## src/rtl/irq_ctrl.sv

```systemverilog
// Machine interrupt controller: synchronised, edge-detected external lines plus an
// mtime/mtimecmp timer, fixed-priority arbitration and a held request until acknowledged.
module irq_ctrl #(
  parameter int unsigned NSRC        = 4,
  parameter int unsigned SYNC_STAGES = 2,
  parameter int unsigned PRESCALE    = 1
) (
  input  logic             clk,
  input  logic             rst,
  input  logic [NSRC-1:0]  irq_src,
  input  logic             mstatus_mie,
  input  logic             mie_mtie,
  input  logic             mie_meie,
  output logic             interrupt,
  output logic [31:0]      irq_cause,
  input  logic             irq_ack,
  input  logic             mmio_we,
  input  logic [3:0]       mmio_addr,
  input  logic [31:0]      mmio_wdata,
  output logic [31:0]      mmio_rdata
);

  localparam int unsigned IW = (NSRC > 1) ? $clog2(NSRC) : 1;
  localparam int unsigned PW = (PRESCALE > 1) ? $clog2(PRESCALE) : 1;
  localparam logic [31:0] CAUSE_TIMER = 32'h8000_0007;
  localparam logic [31:0] CAUSE_EXT   = 32'h8000_000B;

  typedef enum logic [1:0] {IDLE, REQ, WAIT} state_e;

  logic [SYNC_STAGES-1:0][NSRC-1:0] sync_q, sync_d;
  logic [NSRC-1:0] sync_prev_q, sync_prev_d;
  logic [NSRC-1:0] pending_q, pending_d;
  logic [NSRC-1:0] enable_q, enable_d;
  logic [31:0]     mtime_q, mtime_d;
  logic [31:0]     mtimecmp_q, mtimecmp_d;
  logic [PW-1:0]   pcnt_q, pcnt_d;
  state_e          state_q, state_d;
  logic [IW-1:0]   sel_id_q, sel_id_d;
  logic            sel_timer_q, sel_timer_d;
  logic            interrupt_q, interrupt_d;
  logic [31:0]     irq_cause_q, irq_cause_d;

  logic [NSRC-1:0] rise_c, ext_ok_c;
  logic            timer_pend_c, timer_ok_c, any_ok_c, ack_clr_c;
  logic [IW-1:0]   win_id_c;
  logic [31:0]     win_cause_c;
  logic            wr_mtime_c, wr_mtimecmp_c, wr_pend_c, wr_en_c;
  logic            unused_addr_c;

  assign unused_addr_c = ^mmio_addr[1:0];

  assign wr_mtime_c    = mmio_we && (mmio_addr[3:2] == 2'd0);
  assign wr_mtimecmp_c = mmio_we && (mmio_addr[3:2] == 2'd1);
  assign wr_pend_c     = mmio_we && (mmio_addr[3:2] == 2'd2);
  assign wr_en_c       = mmio_we && (mmio_addr[3:2] == 2'd3);

  // Synchroniser chain and rising-edge detect on the synchronised value
  always_comb begin
    sync_d    = '0;
    sync_d[0] = irq_src;
    for (int s = 1; s < int'(SYNC_STAGES); s++) begin
      sync_d[s] = sync_q[s-1];
    end
    sync_prev_d = sync_q[SYNC_STAGES-1];
    rise_c      = sync_q[SYNC_STAGES-1] & ~sync_prev_q;
  end

  // Machine timer; a software write to mtime restarts the prescale phase
  always_comb begin
    pcnt_d  = pcnt_q + PW'(1);
    mtime_d = mtime_q;
    if (pcnt_q == PW'(PRESCALE - 1)) begin
      pcnt_d  = '0;
      mtime_d = mtime_q + 32'd1;
    end
    if (wr_mtime_c) begin
      pcnt_d  = '0;
      mtime_d = mmio_wdata;
    end
    mtimecmp_d = wr_mtimecmp_c ? mmio_wdata : mtimecmp_q;
    enable_d   = wr_en_c ? mmio_wdata[NSRC-1:0] : enable_q;
  end

  assign timer_pend_c = (mtime_q >= mtimecmp_q);

  // Fixed priority: timer first, then the lowest-numbered external line
  always_comb begin
    ext_ok_c   = pending_q & enable_q & {NSRC{mie_meie & mstatus_mie}};
    timer_ok_c = timer_pend_c & mie_mtie & mstatus_mie;
    any_ok_c   = timer_ok_c | (|ext_ok_c);
    win_id_c   = '0;
    for (int i = int'(NSRC) - 1; i >= 0; i--) begin
      if (ext_ok_c[i]) win_id_c = IW'(i);
    end
    win_cause_c = timer_ok_c ? CAUSE_TIMER : (CAUSE_EXT | (32'(win_id_c) << 16));
  end

  // Request FSM; cause is frozen while the request is outstanding
  always_comb begin
    state_d     = state_q;
    interrupt_d = interrupt_q;
    irq_cause_d = irq_cause_q;
    sel_id_d    = sel_id_q;
    sel_timer_d = sel_timer_q;
    ack_clr_c   = 1'b0;
    case (state_q)
      IDLE: begin
        interrupt_d = 1'b0;
        if (any_ok_c) begin
          state_d     = REQ;
          interrupt_d = 1'b1;
          irq_cause_d = win_cause_c;
          sel_id_d    = win_id_c;
          sel_timer_d = timer_ok_c;
        end
      end
      REQ: begin
        interrupt_d = 1'b1;
        if (irq_ack) begin
          ack_clr_c   = ~sel_timer_q;
          state_d     = WAIT;
          interrupt_d = 1'b0;
        end else if (!mstatus_mie) begin
          state_d     = IDLE;
          interrupt_d = 1'b0;
        end
      end
      WAIT: begin
        interrupt_d = 1'b0;
        state_d     = IDLE;
      end
      default: begin
        interrupt_d = 1'b0;
        state_d     = IDLE;
      end
    endcase
  end

  // Pending bits: new edges override any clear in the same cycle
  always_comb begin
    pending_d = pending_q;
    if (wr_pend_c) pending_d = pending_d & ~mmio_wdata[NSRC-1:0];
    if (ack_clr_c) pending_d[sel_id_q] = 1'b0;
    pending_d = pending_d | rise_c;
  end

  always_comb begin
    mmio_rdata = '0;
    case (mmio_addr[3:2])
      2'd0: mmio_rdata = mtime_q;
      2'd1: mmio_rdata = mtimecmp_q;
      2'd2: begin
        mmio_rdata     = 32'(pending_q);
        mmio_rdata[31] = timer_pend_c;
      end
      2'd3: mmio_rdata = 32'(enable_q);
      default: mmio_rdata = '0;
    endcase
  end

  always_ff @(posedge clk or negedge rst) begin
    if (!rst) begin
      sync_q      <= '0;
      sync_prev_q <= '0;
      pending_q   <= '0;
      enable_q    <= '0;
      mtime_q     <= '0;
      mtimecmp_q  <= 32'hFFFF_FFFF;
      pcnt_q      <= '0;
      state_q     <= IDLE;
      sel_id_q    <= '0;
      sel_timer_q <= 1'b0;
      interrupt_q <= 1'b0;
      irq_cause_q <= '0;
    end else begin
      sync_q      <= sync_d;
      sync_prev_q <= sync_prev_d;
      pending_q   <= pending_d;
      enable_q    <= enable_d;
      mtime_q     <= mtime_d;
      mtimecmp_q  <= mtimecmp_d;
      pcnt_q      <= pcnt_d;
      state_q     <= state_d;
      sel_id_q    <= sel_id_d;
      sel_timer_q <= sel_timer_d;
      interrupt_q <= interrupt_d;
      irq_cause_q <= irq_cause_d;
    end
  end

  assign interrupt = interrupt_q;
  assign irq_cause = irq_cause_q;

endmodule
```

## config.mk

```make
export PLATFORM = asap7
export DESIGN_NAME = irq_ctrl
export DESIGN_NICKNAME = d
export VERILOG_FILES = /design/src/rtl/irq_ctrl.sv
export SDC_FILE = /design/constraint.sdc
export NUM_CORES = 1
export LEC_CHECK = 0
export CORE_UTILIZATION = 40
export CORNER = TC
export DETAILED_ROUTE_END_ITERATION = 10
export DONT_BUFFER_PORTS = 1
export GPL_TIMING_DRIVEN = 0
export PLACE_DENSITY_LB_ADDON = 0.15
export SLEW_MARGIN = 20
export SYNTH_ARGS = -nofsm -noshare
export SYNTH_HDL_FRONTEND = slang
export SYNTH_SLANG_ARGS = --single-unit
```

## constraint.sdc

```tcl
# times in ps, capacitances in fF
create_clock -name clk -period 530 [get_ports clk]
set_input_delay 26.5 -clock clk [delete_from_list [all_inputs] [get_ports clk]]
set_output_delay 26.5 -clock clk [all_outputs]
set_load 0.5 [all_outputs]
```

**Yosys cells after proc, flatten, opt, wreduce, memory -nomap -nowiden**

Index checks and enable logic that the tools add are counted.
W data, S select, Z words.

- Register bits: 123
- Bits in latches: 0
- Bits in writable memories: 0
- Memory bits (read-only): 0
- Bits of input ports: 47
- Output and inout bits: 65
- Word-level logic and storage cells: 73
- Memories: 0

- Add/sub/neg operators: 2
- Multiply operators: 0
- Divide/modulo/power cells: 0
- $lt $le $gt $ge: 3
- Eq/ne operators: 7
- Shift operators: 0
- Mux-type cells: 24
- Bitwise operators: 14
- Reductions and logical operators: 10

Operator list:

| operator | number |
|---|---|
| $pmux W32 S4 | 1 |
| $mux W32 | 2 |
| $add A32 B1 Y32 const B | 1 |
| $ge A32 B32 Y1 | 1 |
| $and A4 B4 Y4 | 5 |
| $mux W18 | 1 |
| $mux W2 | 7 |
| $not A4 Y4 | 3 |
| $mux W1 | 8 |
| $mux W4 | 2 |
| $logic_and A1 B1 Y1 | 5 |
| $eq A2 B1 Y1 const B | 2 |
| $eq A2 B2 Y1 const B | 2 |
| $logic_not A2 Y1 | 2 |
| $or A4 B4 Y4 | 1 |
| $pmux W2 S2 | 1 |
| $reduce_and A2 Y1 | 2 |
| $reduce_or A4 Y1 | 1 |
| $and A1 B1 Y1 | 3 |
| $lt A2 B3 Y1 const B | 1 |
| $ne A3 B3 Y1 const B | 1 |
| $demux W1 S2 | 1 |
| $ge A2 B1 Y1 const B | 1 |
| $ne A2 B1 Y1 const B | 1 |
| 5 further kinds | 5 |

**Longest topological paths before layout**

Gate-level depths: netlist of run 1.

- Depth in word-level cells: 8
- Gate-level depth with buffers: 10
- Depth with buffers taken out: 8

**Worst setup path after synthesis of run 1**

No wires, ideal clock.

- Kind: register to register
- From: reg mtime_q[4]
- To: reg mtime_q[31]
- Setup time: 8.5 ps
- Arrival: 425.9 ps
- Setup slack: 95.6 ps
- Stages on the path, launching flop included: 11
- Buffers on the path: 2
- Clock period less this slack: 434.4 ps
- Cells stage by stage: DFFASRHQNx1 -> OR5x1 -> OR5x1 -> BUFx3 -> OR4x1 -> BUFx3 -> OR4x1 -> OR3x1 -> OR3x1 -> AND3x1 -> AO21x1

- Longest elaborated chain between the ends: 3

Ends and longest elaborated chain:

| what | line | RTL |
|---|---|---|
| start, declared | 34 | `logic [31:0] mtime_q, mtime_d;` |
| start signal, assigned | 180 | `mtime_q <= mtime_d;` |
| $add A32 B1 Y32 | 74 | `mtime_d = mtime_q + 32'd1;` |
| $mux W32 | 72 | `if (pcnt_q == PW'(PRESCALE - 1)) begin` |
| $mux W32 | 76 | `if (wr_mtime_c) begin` |
| named net mtime_d[31] | 34 |  |

The timed path passes the listed nets, and every way through them passes these cells. The select of a mux whose other input is x is not followed.
A chain may end at the register's enable or synchronous reset.

**Worst setup path after layout of run 1**

Same ends and word-level chain as after synthesis.

==> flow_summary_export.csv, run 1 <==
group,metric,value,unit
synth,synth_top_cell_area_share,41.8,%
die,std_cell_rows,53,
place,place_hpwl,1410,um
sta,drv_slew,0,
drt,routedWlPerCell,1.99,um
min_path,hold_class,"primary input to asynchronous set/reset pin",
sta,setup_viol,0,
die,die_h,16.6,um
worst_setup_path,critPathCaptureType,"register",
die,core,208,um^2
place,gp_congestion,0.555,
die,die_w,16.6,um
synth,synthDistinctLibCells,34,
run,maxCapViolations,0,
sta,fin_crit_sh,88.1,%
worst_setup_path,criticalPathCategory,"register to register",
drt,vias_per_cell,6.59,
synth,ys_ff_latch,94,
sta,worst_slew_pin_slew,182,ps
clocking,cts_buffers,9,
sta,finalHoldViolCount,0,
synth,ys.warnings.count,1,
synth,syn_area_per_cell,0.138,um^2
drt,drcViolationCount,0,
finish,fin_area,106,um^2
worst_setup_path,r2r_setup_slack,63,ps
place,port_buffers,0,
global_route,grt_pass1_vias,6093,
worst_setup_path,slowest_stage,"DFFASRHQNx1",
synth,ys.flop_type,"DFFASRHQNx1",
synth,ys_seq_area_share,41.8,%
worst_setup_path,path_buf_inv,2,
power_and_ir_drop,peakVddDrop,1.92,mV
global_route,grt_pass1_wl,3120,um
drt,vias,6617,
power_and_ir_drop,power_density,6540,nW/um^2
die,io_pins,112,
synth,synth_area,85.2,um^2
power_and_ir_drop,power.total,694,uW
finish,final_core_utilization,51.0,%
die,die-area,275,um^2
power_and_ir_drop,leakage,70.3,nW
sta,relSlewSlack,43.2,%
worst_setup_path,crit_family,"simple AND/OR/NAND/NOR gates",
worst_setup_path,reg2reg_from,"mtime_q[4]",
global_route,grt-ovfl-total,0,
worst_setup_path,path_max_fanout,9,
clocking,clock_sinks,94,
global_route,m3_usage,17.6,%
clocking,ctsLongestPathBuffers,2,
global_route,globalRoutem4Util,2.63,%
worst_setup_path,rr_endpoint,"mtime_q[31]",
clocking,clkTransAtPathRegs,29,ps
global_route,grt.total_usage,8.79,%
sta,fmax,2.14,GHz
clocking,ctsRootBufferMaster,"BUFx4",
global_route,grt_max_degree,70,
sta,rsz0062_at_grt,"false",
die,initial_utilization,41.0,%
outcome,status,"completed",
worst_setup_path,critPathRequiredTime,594,ps
drt,firstDrtPassIters,2,
clocking,post-cts-setup-buffer-count,0,
finish,diodes,0,
sta,final.setup.tns,0,ps
clocking,clock_latency,68,ps
worst_setup_path,rr_worst_depth,10,
clocking,cts_hold_buf,145,
synth,synth.area.top_cells,"DFFASRHQNx1, AO21x1, XNOR2x2",
sta,layout_min_cycle_time,467,ps
place,place_area,93.4,um^2
global_route,use_m2,20.5,%
sta,finClkSkew,5.61,ps
drt,totalWireLength,2000,um
finish,area_growth_syn_to_layout,24.5,%
finish,layout-drive-gt1-share,39.1,%
global_route,gr-max-usage-layer,"M2",
clocking,cts_tree,"built",
worst_setup_path,cpPeakStageDelay,79,ps
drt,ant_nets,0,
worst_setup_path,crit_path_cell_trace,"OR5x1 -> OR5x1 -> BUFx3 -> OR4x1 -> BUFx3 -> OR4x1 -> OR3x1 -> OR3x1 -> AND3x1 -> AO21x1",
clocking,cts_max_level,3,
finish,fin_nets,940,
synth,synth_top_area_cell,"DFFASRHQNx1",
worst_setup_path,arrival,531,ps
synth,synthCells,617,
synth,synth_async_sr_flop_share,100,%
worst_setup_path,start_kind,"register",
drt,drt_iter0_markers,102,
==> placed cells by master (no fill, tap or decap), types with 8 or more instances in the layout <==
cell / instances
OA211x2: 36
OR3x1: 17
NAND2x1: 51
XNOR2x2: 32
AO22x1: 16
BUFx4: 9
TIELOx1: 25
AND4x1: 8
OR2x2: 14
DFFASRHQNx1: 94
INVx1: 64
AO21x1: 74
AND3x1: 20
BUFx2: 202
AND2x2: 24
OA21x2: 8
TIEHIx1: 94
NOR2x1: 37
OAI21x1: 18
==> flip-flops by register name, indices dropped and copies added (netlist names) <==
signal / count
interrupt: 1
irq_cause: 5
sel_id_q: 2
sync_d: 4
enable_q: 4
pending_q: 4
mtime_q: 32
mtimecmp_q: 32
sync_prev_q: 4
state_q: 2
sync_prev_d: 4
==> layer usage <==
metal  vias to the layer above  wire (um)
M7                           -          0
M6                           0          0
M1                        2518          -
M4                          62        176
M3                         354        973
M5                           0         54
M2                        3683        792
==> Yosys cell counts, drive strengths merged, types with 5 or more instances <==
library cell and number:
AND2 24, AND3 20, AND4 8, AO21 74, AO22 16, AO221 6
BUF 57, DFFASRHQN 94, INV 64, NAND2 51, NOR2 37, OA21 8
OA211 36, OAI21 18, OR2 14, OR3 17, OR4 6, OR5 5
XNOR2 32
==> report_power, final <==
group | switching (mW) | internal (mW) | leakage, nW | total (mW)
Sequential | 0.0557 | 0.230 | 16.3 | 0.286
Combinational | 0.116 | 0.163 | 51.7 | 0.278
Clock | 0.0776 | 0.0520 | 2.28 | 0.130
Total | 0.249 | 0.445 | 70.3 | 0.694
==> worst max path at each step <==
stage / from / endpoint / slack (ps) / cells past startpoint
floorplan: mtime_q[4] / mtime_q[31] / 96 / 10
global placement: mtime_q[4] / mtime_q[31] / 71 / 10
detailed placement: mtime_q[4] / mtime_q[31] / 68 / 10
CTS: mtime_q[29] / mmio_rdata[31] / 58 / 8
global route: mtime_q[29] / mmio_rdata[31] / 47 / 8
finish: mtime_q[4] / mtime_q[31] / 63 / 10
==> kinds of logic after synthesis <==
kind of cell    Yosys count  share of synthesized area [%]
compound gates          180                           23.7
xor+xnor                 36                           6.78
fa+ha+maj                 2                          0.308
buf+inv                 121                           8.20
flops                    94                           41.8
other cells               2                          0.103
simple gates            182                           19.1
==> metrics by stage <==
step	setup slack [ps]	cells	hold WS, ps
floorplan	95.6	734	-0.168
global placement	70.6	840	11.3
detailed placement	68.2	840	9.40
CTS	58.2	1001	0.384
global route	46.6	1004	-0.154
finish	63.3	1004	1.93
==> cell type report <==
cell class              instances  area, um^2
repair buffers                148        10.9
clock buffers                  11        1.33
tie cells                     119        5.21
clock inverters                 5       0.481
well taps                     106        3.09
fillers                      1167         102
inverters                      64        2.80
flip-flops and latches         94        35.6
multi-input cells             400        42.5
plain buffers                  57        4.18
==> tightest hold or removal path: cells and delay by family <==
kind,cells,cell delay [ps]
buf+inv,3,63
Note: power is estimated with default switching activity, not from simulation.
==> inputs of run 2 (changes only) <==
ABC_AREA = 1   (was unset)
CTS_BUF_LIST = BUFx16f_ASAP7_75t_R   (was unset)
==> flow_summary_export.csv, run 2 <==
group,metric,value,unit
global_route,grt_max_degree,95,
synth,synth_async_sr_flop_share,100,%
finish,fin_nets,1030,
place,pre_cts_slack,188,ps
sta,final.setup.tns,0,ps
worst_setup_path,start_kind,"register",
finish,area_growth_syn_to_layout,18.8,%
finish,final_common_cell,"BUFx2",
worst_setup_path,reg2reg_from,"mtime_q[0]",
worst_setup_path,slowest_stage,"DFFASRHQNx1",
die,io_pins,112,
place,port_buffers,0,
synth,syn_area_per_cell,0.126,um^2
drt,wl_m4,178,um
die,core,239,um^2
place,gp_congestion,0.551,
worst_setup_path,critPathCaptureType,"output port",
synth,ys.flop_type,"DFFASRHQNx1",
outcome,status,"completed",
synth,synth_top_cell_area_share,36.6,%
synth,synth_top_area_cell,"DFFASRHQNx1",
power_and_ir_drop,p_switching,357,uW
drt,firstDrtPassIters,3,
drt,ant_nets,0,
worst_setup_path,arrival,330,ps
worst_setup_path,rr_endpoint,"mtime_q[24]",
die,die_h,17.6,um
run,maxCapViolations,0,
synth,synthDistinctLibCells,37,
sta,finClkSkew,4.63,ps
die,die-area,310,um^2
die,std_cell_rows,57,
drt,wl_m2,855,um
worst_setup_path,r2r_setup_slack,183,ps
synth,synth.most_common_cell,"INVx1",
finish,regArea,35.6,um^2
sta,fin_ws,173,ps
worst_setup_path,path_max_fanout,5,
sta,fin_crit_sh,67.3,%
worst_setup_path,cp.depth,9,
drt,wl_m3,1060,um
drt,vias_per_cell,6.33,
power_and_ir_drop,power_density,7680,nW/um^2
synth,ys_seq_area_share,36.6,%
drt,drt_iter0_markers,100,
sta,rsz0062_at_grt,"false",
synth,ys_ff_latch,94,
global_route,grt_pass1_vias,6447,
sta,finalHoldViolCount,0,
worst_setup_path,critical_path.startpoint,"mtime_q[29]",
place,place_hpwl,1610,um
sta,relSlewSlack,34.9,%
die,die_w,17.6,um
sta,fmax,2.80,GHz
synth,synth_area,97.4,um^2
worst_setup_path,worstSetupEndpoint,"mmio_rdata[31]",
drt,totalWireLength,2160,um
sta,drv_slew,0,
clocking,clock_sinks,94,
sta,layout_min_cycle_time,357,ps
worst_setup_path,rr_worst_depth,10,
sta,worst_slew_pin_slew,208,ps
power_and_ir_drop,p_sw_share,40.2,%
finish,layout-drive-gt1-share,23.5,%
power_and_ir_drop,peakVddDrop,2.60,mV
clocking,cts_max_level,3,
synth,ys.warnings.count,1,
worst_setup_path,critPathRequiredTime,503,ps
worst_setup_path,crit_family,"simple AND/OR/NAND/NOR gates",
power_and_ir_drop,p_int,531,uW
sta,setup_viol,0,
finish,diodes,0,
power_and_ir_drop,combPwrFrac,42.3,%
global_route,grt.total_usage,8.64,%
power_and_ir_drop,pwr-share-seq,32.8,%
drt,vias,6973,
drt,drcViolationCount,0,
finish,mostFrequentLayoutCells,"BUFx2, INVx1, NOR2x1",
clocking,cts_buffers,9,
synth,synth.area.top_cells,"DFFASRHQNx1, NOR2x1, AO21x1",
clocking,ctsLongestPathBuffers,2,
synth,synthCells,776,
clocking,ctsRootBufferMaster,"BUFx16f",
power_and_ir_drop,p_clk_share,24.9,%
drt,routedWlPerCell,1.96,um
die,initial_utilization,40.7,%
worst_setup_path,cpMostUsedCell,"NAND2x1",
clocking,clkTransAtPathRegs,13,ps
global_route,grt-ovfl-total,0,
finish,final_core_utilization,48.3,%
global_route,grt_pass1_wl,3310,um
synth,synth_common_cells,"INVx1, NOR2x1, DFFASRHQNx1",
worst_setup_path,cpPeakStageDelay,84,ps
min_path,hold_class,"primary input to register",
power_and_ir_drop,leakage,75.7,nW
clocking,clock_latency,51,ps
finish,multi_input_area,51.6,um^2
worst_setup_path,criticalPathCategory,"register to output port",
finish,nFillCells,1377,
clocking,cts_tree,"built",
worst_setup_path,crit_path_cell_trace,"INVx2 -> NAND2x1 -> NAND2x1 -> NOR2x1 -> NAND2x1 -> NOR2x2 -> NAND2x1 -> OAI21x1 -> AO221x1",
worst_setup_path,path_buf_inv,1,
-- run 2: cell types whose count changed after synthesis, sizes merged, moves of 17 or more --
cell / delta
NOR2: +68
INV: +67
OA211: -36
AOI21: +31
XOR2: +30
NAND2: +27
XNOR2: -24
OAI21: +21
AND3: +17
-- run 2: cells by family after synthesis --
family | share of synthesized area [%]
other | 0.0898
flip-flops | 36.6
AND/OR/NAND/NOR | 24.2
XOR/XNOR | 6.94
AO/OA/AOI/OAI | 21.9
buffers and inverters | 10.3
-- run 2: what timing repair did --
item                       CTS  global route
setup buffers                0             0
setup endpoints to repair    0             0
hold buffers                78             1
hold endpoints to repair   169             1
-- run 2: area by class of cell --
cell class	count	area share (%)
plain buffers	56	3.59
clock buffers	9	2.49
clock inverters	7	0.958
inverters	131	5.10
multi-input cells	493	44.6
flip-flops and latches	94	30.8
well taps	114	2.87
tie cells	119	4.50
repair buffers	79	5.06
-- run 2: how the worst min path moves through the flow --
stage / from / end / slack, ps / cells after the start
CTS: mmio_wdata[21] / mtimecmp_q[21] / 0.3 / 2
detailed placement: rst / mtime_q[16] / 12 / 0
global route: mmio_wdata[19] / mtimecmp_q[19] / 0.2 / 2
global placement: rst / mtime_q[16] / 12 / 0
floorplan: rst / mtimecmp_q[0] / -0.2 / 0
finish: mmio_wdata[19] / mtimecmp_q[19] / 2 / 2
-- run 2: worst reg2reg max path, stage by stage, from the launching register on --
cell and delay [ps]:
DFFASRHQNx1 79, NOR2x2 31, NAND3x2 29, NOR3x2 29
NAND3x2 30, NOR2x2 31, NAND2x2 27, INVx4 15
NAND2x2 14, AND2x4 21, AO21x2 19
-- run 2: through the flow --
stage               std cells  hold slack (ps)  total power, mW  instance area [um^2]
floorplan                 893           -0.168            0.612                   103
global placement         1007             12.3            0.649                   106
detailed placement       1007             12.2            0.650                   106
CTS                      1101            0.303            0.893                   116
global route             1102            0.209            0.924                   116
finish                   1102             1.91            0.888                   116
-- run 2: metal layers --
metal / track usage, % / vias up / part of all wire [%]
M1: - / 2736 / -
M2: 20.3 / 3837 / 40
M5: 2.42 / 0 / 3.3
M7: 0 / - / 0
M3: 17.2 / 323 / 49
M4: 2.30 / 77 / 8.2
M6: 0 / 0 / 0
-- run 2: power by group through the flow --
stage          Combinational [mW]  Sequential, mW  Clock (mW)
2_1_floorplan               0.323           0.289           0
5_1_grt                     0.398           0.295       0.230
3_3_place_gp                0.354           0.295           0
6_report                    0.376           0.292       0.221
4_1_cts                     0.378           0.292       0.223
3_5_place_dp                0.356           0.295           0
==> inputs of run 3 (changes only) <==
clock period = 290 ps   (was 530 ps; I/O delays follow)
==> flow_summary_export.csv, run 3 (same netlist as run 2, synthesis figures left out) <==
group,metric,value,unit
sta,setup_viol,19,
clocking,ctsLongestPathBuffers,2,
clocking,clkTransAtPathRegs,13,ps
finish,diodes,0,
place,place_hpwl,1580,um
finish,mostFrequentLayoutCells,"BUFx2, INVx1, NOR2x1",
finish,layout-drive-gt1-share,32.8,%
sta,finClkSkew,5.43,ps
finish,fin_nets,1132,
sta,fmax,3.22,GHz
place,port_buffers,0,
global_route,grt.total_usage,9.00,%
finish,regArea,35.6,um^2
die,die_w,17.6,um
sta,fin_crit_sh,107,%
worst_setup_path,critical_path.startpoint,"mtime_q[15]",
global_route,grt_max_degree,95,
drt,totalWireLength,2240,um
global_route,grt_pass1_wl,3490,um
sta,drv_slew,0,
clocking,cts_buffers,9,
sta,worst_slew_pin_slew,174,ps
drt,drt_iter0_markers,115,
power_and_ir_drop,power_density,13800,nW/um^2
power_and_ir_drop,power.total,1.73,mW
finish,area_growth_syn_to_layout,28.9,%
outcome,status,"complete, but fails checks",
clocking,clock_latency,51,ps
place,gp_congestion,0.551,
sta,layout_min_cycle_time,310,ps
sta,holdWs,2.32,ps
sta,finalHoldViolCount,0,
drt,routedWlPerCell,1.86,um
drt,drcViolationCount,0,
worst_setup_path,arrival,296,ps
outcome,violations,"setup timing",
power_and_ir_drop,leakage,89.3,nW
worst_setup_path,start_kind,"register",
worst_setup_path,path_max_fanout,3,
run,maxCapViolations,0,
worst_setup_path,worstSetupEndpoint,"mmio_rdata[31]",
die,core,239,um^2
worst_setup_path,critPathCaptureType,"output port",
global_route,grt_pass1_vias,7011,
worst_setup_path,rr_worst_depth,9,
drt,vias,7470,
place,pre_cts_slack,-51.4,ps
clocking,clock_sinks,94,
worst_setup_path,rr_endpoint,"mtime_q[31]",
clocking,cts_tree,"built",
die,die_h,17.6,um
die,io_pins,112,
finish,multi_input_area,52.8,um^2
drt,vias_per_cell,6.20,
sta,rsz0062_at_grt,"true",
die,die-area,310,um^2
worst_setup_path,reg2reg_from,"mtime_q[14]",
global_route,grt-ovfl-total,0,
worst_setup_path,critPathRequiredTime,276,ps
power_and_ir_drop,peakVddDrop,5.03,mV
worst_setup_path,r2r_setup_slack,-17,ps
min_path,hold_class,"primary input to register",
worst_setup_path,criticalPathCategory,"register to output port",
drt,ant_nets,0,
drt,firstDrtPassIters,4,
sta,relSlewSlack,45.7,%
clocking,cts_max_level,3,
clocking,ctsRootBufferMaster,"BUFx16f",
finish,nFillCells,1400,
die,initial_utilization,40.7,%
finish,final_common_cell,"BUFx2",
die,std_cell_rows,57,
sta,fin_ws,-20.4,ps
run 3: cell count changes in the layout (fill, tap and decap cells not counted), sizes merged:
cell,change
BUF,+102
CKINVDC,-1
INV,+1
run 3: area by class of cell:
cell class | count | area share, %
buffer | 56 | 3.32
clock buffer | 9 | 2.30
clock inverter | 7 | 0.638
inverter | 131 | 4.84
multi-input combinational | 493 | 42.0
sequential | 94 | 28.4
tap | 114 | 2.65
tie | 119 | 4.14
timing repair buffer | 181 | 11.7
run 3: critical path: stages (launching register included):
cell	delay, ps
DFFASRHQNx1	70
XOR2x2	42
NOR2x1	15
NAND2x1	23
NOR2x1	21
AOI21x1	19
OAI21x1	19
AO221x1	36
run 3: report_power, final:
group,total [mW],internal [mW],switching [mW]
Sequential,0.512,0.432,0.0799
Clock,0.397,0.225,0.172
Combinational,0.825,0.395,0.430
Total,1.73,1.05,0.682
run 3: metrics by stage:
stage / cell area [um^2] / instances / utilization (%) / TNS (ps)
after floorplan: 103 / 893 / - / -202
after global placement: 106 / 1007 / 44.3 / -745
after detailed placement: 106 / 1007 / 44.3 / -789
after CTS: 123 / 1184 / 51.6 / -289
after global routing: 126 / 1204 / 52.5 / -409
final: 126 / 1204 / 52.5 / -167
run 3: metal layers:
layer	share of wire, %	routed length (um)	global-route usage (%)	up-vias
M4	7.6	171	2.31	83
M2	39	886	20.6	4132
M3	49	1100	18.4	317
M5	3.6	81	2.57	0
M7	0	0	0	-
M1	-	-	-	2938
M6	0	0	0	0
run 3: worst min-delay path by stage:
stage	start	to	slack (ps)	cells after the start
2_1_floorplan	rst	mtimecmp_q[0]	-12	0
3_3_place_gp	rst	interrupt	-5	0
3_5_place_dp	rst	interrupt	-5	0
4_1_cts	mmio_wdata[14]	mtime_q[14]	0.02	3
5_1_grt	mmio_wdata[21]	mtime_q[21]	2	3
6_report	mmio_wdata[21]	mtime_q[21]	2	3
run 3: repair_timing:
| action | 4_1_cts | 5_1_grt |
|---|---|---|
| hold buffers | 106 | 3 |
| endpoints found under the hold margin | 173 | 8 |
| endpoints found under the setup margin | 29 | 27 |
| pin swaps | 30 | 19 |
| setup buffers | 55 | 17 |
